File: src/rtl/branch_annul_controller.sv
// branch_annul_controller: stretches system reset into a fixed-length
// pipeline reset and resolves ID-stage Bicc DCTIs into a PC-source select
// and a delay-slot annul (IF/ID flush) following SPARC annul-bit rules.
//
// Ports:
//   clk                 system clock, all state on rising edge
//   system_reset        synchronous active-low reset (0 = reset)
//   ID_branch_instr     ID stage holds a Bicc DCTI
//   a                   annul bit of the ID-stage branch
//   cond_true           branch condition true this cycle
//   branch_always       ID-stage branch is BA
//   stall               pipeline stall, freezes decisions
//   pipeline_reset_out  active-high reset to pipeline registers
//   pc_src              1 = fetch from branch target
//   IF_ID_flush         clear IF/ID (annul delay slot)
//   annul_count         saturating count of annulled delay slots
module branch_annul_controller #(
    parameter int RESET_CYCLES = 4,
    parameter int CNT_W        = 8
) (
    input  logic             clk,
    input  logic             system_reset,
    input  logic             ID_branch_instr,
    input  logic             a,
    input  logic             cond_true,
    input  logic             branch_always,
    input  logic             stall,
    output logic             pipeline_reset_out,
    output logic             pc_src,
    output logic             IF_ID_flush,
    output logic [CNT_W-1:0] annul_count
);

    localparam int RCNT_W = (RESET_CYCLES > 1) ? $clog2(RESET_CYCLES) : 1;
    localparam logic [RCNT_W-1:0] RCNT_LAST = RCNT_W'(RESET_CYCLES - 1);

    typedef enum logic [1:0] {
        S_RST  = 2'd0,
        S_RUN  = 2'd1,
        S_SLOT = 2'd2
    } state_t;

    state_t             state_q, state_d;
    logic [RCNT_W-1:0]  rcnt_q, rcnt_d;
    logic               taken_q, taken_d;
    logic               annul_q, annul_d;
    logic [CNT_W-1:0]   cnt_q, cnt_d;
    logic               taken_w;

    assign taken_w = cond_true | branch_always;

    always_comb begin
        state_d = state_q;
        rcnt_d  = rcnt_q;
        taken_d = taken_q;
        annul_d = annul_q;
        cnt_d   = cnt_q;
        unique case (state_q)
            S_RST: begin
                if (rcnt_q == RCNT_LAST) begin
                    state_d = S_RUN;
                    rcnt_d  = '0;
                end else begin
                    rcnt_d = rcnt_q + 1'b1;
                end
            end
            S_RUN: begin
                if (ID_branch_instr && !stall) begin
                    taken_d = taken_w;
                    // BA,a=1 annuls even though taken; other taken
                    // branches execute the slot.
                    annul_d = a & (~taken_w | branch_always);
                    state_d = S_SLOT;
                end
            end
            S_SLOT: begin
                if (!stall) begin
                    state_d = S_RUN;
                    if (annul_q && (cnt_q != {CNT_W{1'b1}})) begin
                        cnt_d = cnt_q + 1'b1;
                    end
                end
            end
            default: state_d = S_RST;
        endcase
    end

    always_ff @(posedge clk) begin
        if (!system_reset) begin
            state_q <= S_RST;
            rcnt_q  <= '0;
            taken_q <= 1'b0;
            annul_q <= 1'b0;
            cnt_q   <= '0;
        end else begin
            state_q <= state_d;
            rcnt_q  <= rcnt_d;
            taken_q <= taken_d;
            annul_q <= annul_d;
            cnt_q   <= cnt_d;
        end
    end

    // Decisions are only visible while the delay slot sits in IF/ID.
    assign pipeline_reset_out = (state_q == S_RST);
    assign pc_src             = (state_q == S_SLOT) & taken_q;
    assign IF_ID_flush        = (state_q == S_SLOT) & annul_q;
    assign annul_count        = cnt_q;

endmodule

File: config.mk
export PLATFORM = ihp-sg13g2
export DESIGN_NAME = branch_annul_controller
export DESIGN_NICKNAME = d
export VERILOG_FILES = /design/src/rtl/branch_annul_controller.sv
export SDC_FILE = /design/constraint.sdc
export NUM_CORES = 1
export LEC_CHECK = 0
export BUFFER_PORTS_ARGS = -buffer_cell sg13g2_buf_2
export CORE_AREA = 18 18 81 84
export CTS_BUF_LIST = sg13g2_buf_2 sg13g2_buf_4 sg13g2_buf_8
export CTS_CLUSTER_SIZE = 6
export DETAILED_ROUTE_END_ITERATION = 6
export DIE_AREA = 0 0 99 102
export GPL_TIMING_DRIVEN = 0
export PLACE_DENSITY = 0.54
export SLEW_MARGIN = 20
export SYNTH_ARGS = -nofsm -noshare
export SYNTH_HDL_FRONTEND = slang
export SYNTH_SLANG_ARGS = --single-unit
File: constraint.sdc
create_clock -name clk -period 1 [get_ports clk]
set_clock_uncertainty 0.15 [all_clocks]
set_input_delay 0.2 -clock clk [delete_from_list [all_inputs] [get_ports clk]]
set_output_delay 0.2 -clock clk [all_outputs]
set_load 0.01 [all_outputs]
# Yosys cells after proc, flatten, opt, wreduce, memory -nomap -nowiden
# Index checks and enable logic that the tools add are counted.
classes:
  bitwise_logic: 7
  eq_ne: 7
  reduce_logical: 7
  mux: 5
  add_sub_neg: 2
op_table:
  columns: ["cell", "count"]
  rows:
  - ["8-bit by 1-bit adder with 8-bit output, second input constant", 1]
  - ["2-bit 2-to-1 mux", 4]
  - ["8-bit inequality test, second input constant", 1]
  - ["2-bit case mux with 3 select lines", 1]
  - ["3-bit AND reduction", 2]
  - ["2-bit equality test, second input constant", 2]
  - ["2-bit inequality test, second input constant", 2]
  - ["1-bit bitwise AND", 3]
  - ["2-bit by 1-bit adder with 2-bit output, second input constant", 1]
  - ["2-bit by 1-bit equality test with 1-bit output, second input constant", 1]
  - ["1-bit logical AND", 2]
  - ["2-bit zero test", 1]
  - ["2-bit by 1-bit inequality test with 1-bit output, second input constant", 1]
  - ["1-bit inverter", 2]
  - ["1-bit OR", 2]
  - ["2-bit AND reduction", 1]
  - ["1-bit zero test", 1]
totals:
  register_bits: 14
  wordCells: 33
  input_bits: 7
  output_inout_bits: 11

# Longest topological paths before layout
# Gate-level depths: netlist of the first run.
depth:
  ltp_word: 4
  ltp_mapped: 4
  ltp_nobuf: 4

# Least setup slack after synthesis of the first run
# No wires, ideal clock.
synth_timing:
  path_kind: "register -> register"
  from: "register state_q[1]"
  to: "register cnt_q[1] (netlist: annul_count[1])"
  t_arrival_ps: 827
  setup_slack_ps: -99
  n_path_buf: 0
  stages_incl_launch_ff: 5
  t_required_ps: 728
  cell_sequence: "dfrbpq_1 -> nand3b_1 -> or2_2 -> nor3_2 -> mux2_1"
synth_between:
  elab_chain_len: 2
synth_lines:
  columns: ["element", "line_no", "source"]
  rows:
  - ["from (decl)", "43", "state_t state_q, state_d;"]
  - ["from (signal assigned)", "96", "state_q <= state_d;"]
  - ["2-bit equality test", "58", "unique case (state_q)"]
  - ["3-bit AND reduction (no source line)", null, null]
  - ["to (signal assigned)", "100", "cnt_q <= cnt_d;"]
  - ["to (decl)", "47", "logic [CNT_W-1:0] cnt_q, cnt_d;"]
# No other way between the ends.
# A chain may end at the register's enable or synchronous reset.

# Worst setup path after layout of the first run
layout_timing:
  from: "register state_q[0]"
  to: "register cnt_q[1] (netlist: annul_count[1])"
# The elaborated chain is that of the path after synthesis.

==> metrics.cfg, run 1 <==
[placed_design]
dpl_cell_area_um2=1580
hpwlAfterDp_um=1740
placedCellCount=109
portBuffers=17
gp_congestion=0.454
dp_slack_ns=-0.189

[worst_setup_path]
cp_max_fo=4
end_kind=flop
required_ns=0.92
cp-start-kind=flop
critPathKind=reg2reg
worst_ep_arrival_time_ns=1.03

[global_route]
grt_usage_pct=3.65
grt_use_metal3_pct=5.46
use_metal2_pct=9.54
grt_remaining_overflow=0
grt_pass1_wl_um=4020
grt_max_degree=9
use_metal4_pct=0
antenna_found_initial=0
busiest_layer=Metal2
grt_pass1_vias=633

[clock_network]
numCtsBuffers=3
clkSlewWorstSetupHoldPaths_ns=0.09
numClockSinks=14
cts_root_buffer=buf_2
clockBufferDepth=2
clk_latency_ns=0.18
cts_tree=done
ctsHtreeMaxLevel=1

[final_layout]
fin_nets=145
fin_area_um2=1840
final_common_cell=buf_2
final_cells=137
diodes=0
mostFrequentLayoutCells=23 x buf_2, 21 x buf_1, 14 x tiehi
postLayoutCoreUtil_pct=45.9
area_growth_pct=40.2
drive_gt1_share_pct=30.7

[synth]
avgSynthCellArea_um2=16.8
synth.top_cell.area_share_pct=52.2
yosys_register_bits=14
ys_seq_area_share_pct=52.2
ys_warn_count=1
synth.largest_area_cell=dfrbpq_1
ys_types=24
synthTopCellsByArea=dfrbpq_1 52%, nor2_1 5.0%, a21oi_1 4.8%
synthesis.area_um2=1310
syn_inst=78

[detailed_routing]
remaining_drc_errors=0
drt_first_iter_violations=34
vias_per_cell=4.91
ant_nets=0
num_vias=672
wl_per_cell_um=18.6
first_pass_iters=4
wl_um=2550

[sta]
drv_fanout=0
setup_violations=11
worstMarginPinSlew_ns=0.173
worst_slack_ns=-0.112
max_slew_margin_pct=93.1
timing.fmax_ghz=0.900
hold_violations=0
finalCritPeriodShare_pct=111
finalCriticalPeriod_ns=1.11
slew_violations=0
rsz0062_at_grt=true

[floorplan]
initial_utilization_pct=32.8
die_h_um=102
core_area_um2=4010
io_pins=18
taps=0
rows=17
die_area_um2=10100
die_x_um=99

[power]
netSwitchingPower_mw=0.188
irDropWorstVdd_v=0.00506
p_sw_share_pct=16.8
power_frac_comb_pct=10.0
seqPwrFrac_pct=72.5
p_per_area_nw_per_um2=610
clkPwrFrac_pct=17.5
leakagePower_nw=138
internal_power_mw=0.935

[flow_run]
cap_violations=0

[status]
status=finished, violations left
failed_checks=negative setup slack

[hold_path]
hold_path.class=in2reg

-- path summary, 6_finish.rpt --
check | start | endpoint | cells after the start | slack, ns
min | system_reset | annul_q | 2 | 0.07
max | state_q[0] | annul_count[1] | 5 | -0.11
max reg2reg | state_q[0] | annul_count[1] | 5 | -0.11
min reg2reg | taken_q | taken_q | 2 | 0.17
-- per-layer routing --
layer / vias to the layer above / wire, um
Metal1: 386 / -
Metal2: 280 / 1450
Metal3: 6 / 1070
Metal4: 0 / 24
Metal5: - / 0
-- stage by stage --
stage               TNS [ns]  hold WS [ns]  power (mW)
finish                -0.844        0.0700        1.12
CTS                   -0.707        0.0649        1.12
global route           -1.76        0.0603        1.17
global placement       -1.38         0.147       0.921
detailed placement     -1.53         0.145       0.925
floorplan             -0.241         0.129       0.892
-- worst max-delay path: stages (launching register included) --
cell and delay, ns:
dfrbpq_2 0.21, nand3b_1 0.12, buf_4 0.11, or2_2 0.15, nor3_2 0.09, mux2_1 0.17
-- power by group through the flow --
stage                     sequential [mW]  clock [mW]  combinational [mW]
after floorplan                     0.829           0              0.0621
after global placement              0.833           0              0.0882
after detailed placement            0.833           0              0.0918
after CTS                           0.812       0.208               0.102
after global routing                0.813       0.229               0.130
final                               0.814       0.197               0.113
-- area by class of cell --
class	count	area, um2
fill	265	2170
sequential	14	697
multi-input combinational	60	637
timing repair buffer	42	354
tie	14	102
clock buffer	4	36.3
inverter	3	16.3
-- registers in the layout (all words and copies together), names as in the netlist --
name,count
annul_q,1
taken_q,1
rcnt_q,2
annul_count,8
state_q,2
-- cell usage after synthesis (all sizes together) --
library cell / n
and4: 2
a21oi: 7
nor3: 5
and2: 4
nor2: 9
nand3: 2
nand4: 2
o21ai: 5
nand2b: 1
tiehi: 1
nand3b: 2
a22oi: 1
xnor2: 1
or2: 1
or3: 1
and3: 1
inv: 3
dfrbpq: 14
xor2: 1
nor4: 1
nor2b: 5
nand2: 7
mux2: 2
-- timing repair --
action / 4_1_cts / 5_1_grt
gates resized for setup: 5 / 3
pin swaps: 9 / 5
hold buffers: 0 / 0
setup buffers: 10 / 14
endpoints found under the setup margin: 12 / 15
endpoints found under the hold margin: 0 / 0
-- cell families after synthesis --
family / after synthesis / share of synthesized area [%]
other: 1 / 0.553
muxes: 2 / 2.76
xor gates and xnor gates: 2 / 2.21
buffers and inverters: 3 / 1.24
and+or+nand+nor: 43 / 31.9
AOI/OAI and AO/OA: 13 / 9.11
DFF: 14 / 52.2
(Power assumes the default switching activity.)
==> run 2: changes to the inputs <==
PLACE_DENSITY = 0.52   (was 0.54)
==> metrics.cfg, run 2 (synthesis results as in run 1) <==
[final_layout]
fin_area_um2=1760
diodes=0
largest_reg_flops=8
n_fill_cell=265
final_common_cell=buf_2
fin_nets=135
drive_gt1_share_pct=31.5
final_cells=127
area_growth_pct=34.0
mostFrequentLayoutCells=24 x buf_2, 14 x tiehi, 11 x buf_1

[power]
leakagePower_nw=144
p_per_area_nw_per_um2=629
irDropWorstVdd_v=0.00313

[placed_design]
dpl_cell_area_um2=1580
placedCellCount=109
portBuffers=17
dp_slack_ns=-0.187
hpwlAfterDp_um=1810
gp_congestion=0.470

[clock_network]
cts_root_buffer=buf_2
numCtsBuffers=3
cts_tree=done
ctsHtreeMaxLevel=1
clkSlewWorstSetupHoldPaths_ns=0.09
cts_hold_buf=0
numClockSinks=14
clk_latency_ns=0.18
clockBufferDepth=2

[sta]
drv_fanout=0
rsz0062_at_grt=true
timing.fmax_ghz=0.902
max_slew_margin_pct=91.5
worstMarginPinSlew_ns=0.212
hold_violations=0
slew_violations=0
worst_slack_ns=-0.108
finalCriticalPeriod_ns=1.11
setup_violations=12
finalCritPeriodShare_pct=111

[worst_setup_path]
worst_ep_arrival_time_ns=1.01
end_kind=flop
cp-start-kind=flop
required_ns=0.90
critPathKind=reg2reg
cp_max_fo=5
r2r_cells=7

[status]
failed_checks=negative setup slack
status=finished, violations left

[floorplan]
core_area_um2=4010
die_h_um=102
rows=17
initial_utilization_pct=32.8
die_area_um2=10100
die_x_um=99
io_pins=18
taps=0

[detailed_routing]
vias_per_cell=5.05
drt_first_iter_violations=38
ant_nets=0
wl_um=2450
wl_per_cell_um=19.3
num_vias=641
remaining_drc_errors=0
first_pass_iters=3

[global_route]
grt_max_degree=9
grt_remaining_overflow=0
grt_pass1_vias=709
antenna_found_initial=0
grt_usage_pct=3.68
grt_pass1_wl_um=4130

[hold_path]
whs_path_depth=3
hold_path.class=in2reg

[flow_run]
cap_violations=0

run 2: changes by cell type in the layout (fill, tap and decap cells not counted), sizes merged:
cell	before	now
buf	46	36
run 2: worst max-delay path, stage by stage (launching register included):
cell,delay (ns)
dfrbpq_2,0.23
nand3b_1,0.11
buf_4,0.10
buf_1,0.07
nor3_2,0.11
buf_1,0.10
o21ai_1,0.06
a21oi_1,0.06
run 2: timing repair:
| action | in CTS | in global routing |
|---|---|---|
| gates resized for setup | 4 | 3 |
| pin swaps | 11 | 5 |
| endpoints found under the setup margin | 12 | 14 |
| setup buffers | 9 | 5 |
run 2: through the flow:
step                setup TNS [ns]  hold slack [ns]  power, mW  util, %
finish                      -0.884           0.0793       1.11     43.9
global route                 -1.70           0.0765       1.15     43.9
CTS                         -0.867           0.0795       1.12     42.7
detailed placement           -1.51            0.142      0.926     39.4
global placement             -1.42            0.147      0.922     39.2
floorplan                   -0.241            0.129      0.892        -
run 2: worst paths after layout:
| path | from | end | slack, ns |
|---|---|---|---|
| hold reg to reg | annul_count[2] | annul_count[2] | 0.17 |
| setup reg to reg | state_q[0] | annul_count[2] | -0.11 |
| setup / recovery | state_q[0] | annul_count[2] | -0.11 |
| hold / removal | system_reset | taken_q | 0.08 |
run 2: layout make-up:
type | count | area [um2] | area share [%]
Clock buffer | 4 | 36.3 | 2.06
Inverter | 3 | 16.3 | 0.928
Timing Repair Buffer | 32 | 276 | 15.7
Sequential cell | 14 | 697 | 39.6
Tie cell | 14 | 102 | 5.77
Multi-Input combinational cell | 60 | 633 | 36.0
run 2: per-layer routing:
metal   global-route usage [%]  routed length, um
Metal5                       0                  0
Metal4                       0                  0
Metal3                    5.76               1070
Metal2                    9.31               1380
run 2: power breakdown:
group          total (mW)  switching (mW)  internal, mW
combinational      0.0979          0.0486        0.0494
sequential          0.814          0.0174         0.797
clock               0.195           0.116        0.0795
total                1.11           0.181         0.926
==> run 3: changes to the inputs <==
SETUP_SLACK_MARGIN = 0.15   (was not set)
==> metrics.cfg, run 3 (synthesis results as in run 1) <==
[power]
power_frac_comb_pct=9.5
internal_power_mw=0.930
p_total_mw=1.13
seqPwrFrac_pct=72.2
irDropWorstVdd_v=0.00419
netSwitchingPower_mw=0.195
clkPwrFrac_pct=18.3
p_per_area_nw_per_um2=586
leakagePower_nw=141
p_sw_share_pct=17.3

[final_layout]
mostFrequentLayoutCells=17 x buf_2, 14 x tiehi, 12 x buf_1
diodes=0
fin_nets=138
n_fill_cell=244
drive_gt1_share_pct=35.4
final_cells=130
area_growth_pct=46.1
final_common_cell=buf_2
largest_reg_flops=8

[clock_network]
numClockSinks=14
clkSlewWorstSetupHoldPaths_ns=0.09
cts_root_buffer=buf_2
cts_tree=done
ctsHtreeMaxLevel=1
clk_latency_ns=0.19
clockBufferDepth=2
numCtsBuffers=3
cts_hold_buf=0

[sta]
rsz0062_at_grt=true
worst_slack_ns=-0.118
timing.fmax_ghz=0.894
hold_violations=0
max_slew_margin_pct=91.6
finalCriticalPeriod_ns=1.12
setup_violations=14
slew_violations=0
drv_fanout=0
worstMarginPinSlew_ns=0.211
finalCritPeriodShare_pct=112

[worst_setup_path]
cp_max_fo=4
critPathKind=reg2reg
required_ns=0.94
end_kind=flop
r2r-start=state_q[0]
timing.rr.end=annul_q
rrSetupSlack_ns=-0.12
r2r_cells=6
worst_ep_arrival_time_ns=1.06
cp-start-kind=flop

[placed_design]
portBuffers=17
hpwlAfterDp_um=1840
placedCellCount=109
gp_congestion=0.471

[hold_path]
worstHoldStart=system_reset
whs_path_depth=2
hold_path.class=in2reg
hold_end=annul_q

[detailed_routing]
ant_nets=0
vias_per_cell=5.22
wl_per_cell_um=21.0
first_pass_iters=4
remaining_drc_errors=0
wl_um=2720
drt_first_iter_violations=42
num_vias=679

[flow_run]
cap_violations=0

[global_route]
antenna_found_initial=0
grt_max_degree=9
grt_remaining_overflow=0
grt_pass1_wl_um=4280
grt_usage_pct=3.93
grt_pass1_vias=678

[floorplan]
rows=17
taps=0
die_h_um=102
die_x_um=99
core_area_um2=4010
io_pins=18
initial_utilization_pct=32.8
die_area_um2=10100

[status]
status=finished, violations left
failed_checks=negative setup slack

run 3: cell count changes in the layout (fill, tap and decap cells not counted), sizes merged:
cell  change
buf       +3
run 3: power by group through the flow:
stage / clock (mW) / combinational (mW) / sequential [mW]
final: 0.206 / 0.107 / 0.813
after global routing: 0.235 / 0.122 / 0.812
after CTS: 0.208 / 0.103 / 0.812
after detailed placement: 0 / 0.0901 / 0.833
after global placement: 0 / 0.0894 / 0.833
after floorplan: 0 / 0.0621 / 0.829
run 3: stage by stage:
| stage | setup TNS, ns | hold WS [ns] | area (um2) | setup WS [ns] | utilization [%] |
|---|---|---|---|---|---|
| 6_report | -1.04 | 0.0618 | 1920 | -0.118 | 47.9 |
| 5_1_grt | -1.91 | 0.0526 | 1920 | -0.183 | 47.9 |
| 3_5_place_dp | -1.42 | 0.151 | 1580 | -0.210 | 39.4 |
| 4_1_cts | -0.746 | 0.0616 | 1860 | -0.107 | 46.4 |
| 3_3_place_gp | -1.43 | 0.148 | 1570 | -0.169 | 39.2 |
| 2_1_floorplan | -0.241 | 0.129 | 1420 | -0.0781 | - |
run 3: how the worst max path moves through the flow:
stage                     from        endpoint  slack [ns]  cells after the start
global placement    state_q[1]  annul_count[1]       -0.17                      4
detailed placement  state_q[0]  annul_count[5]       -0.21                      4
CTS                 state_q[0]  annul_count[7]       -0.11                      5
finish              state_q[0]         annul_q       -0.12                      6
global route        state_q[0]  annul_count[7]       -0.18                      5
floorplan           state_q[0]  annul_count[1]       -0.08                      4
run 3: final cells by class:
type / count / area, um2 / share of cell area (%)
clock buffer: 4 / 36.3 / 1.89
sequential: 14 / 700 / 36.5
tie: 14 / 102 / 5.29
multi-input combinational: 60 / 642 / 33.5
timing repair buffer: 35 / 423 / 22.0
inverter: 3 / 16.3 / 0.851
run 3: metal layers:
metal / up-vias / GRT usage (%) / routed length [um] / part of all wire (%)
Metal1: 372 / - / - / -
Metal2: 297 / 10.8 / 1630 / 60
Metal3: 10 / 5.46 / 1020 / 37
Metal4: 0 / 0 / 74 / 2.7
Metal5: - / 0 / 0 / 0
run 3: timing repair:
action                     in CTS  in global routing
setup buffers                  14                  3
gates cloned                    0                  0
setup endpoints to repair      22                 25
hold endpoints to repair        0                  0
resized for setup              17                  4
pin swaps                      14                  4
run 3: critical path: stages (launching register included):
cell	delay, ns
dfrbpq_2	0.23
buf_1	0.07
buf_1	0.07
nand3b_1	0.14
nor2_2	0.11
mux2_1	0.18
and2_1	0.07
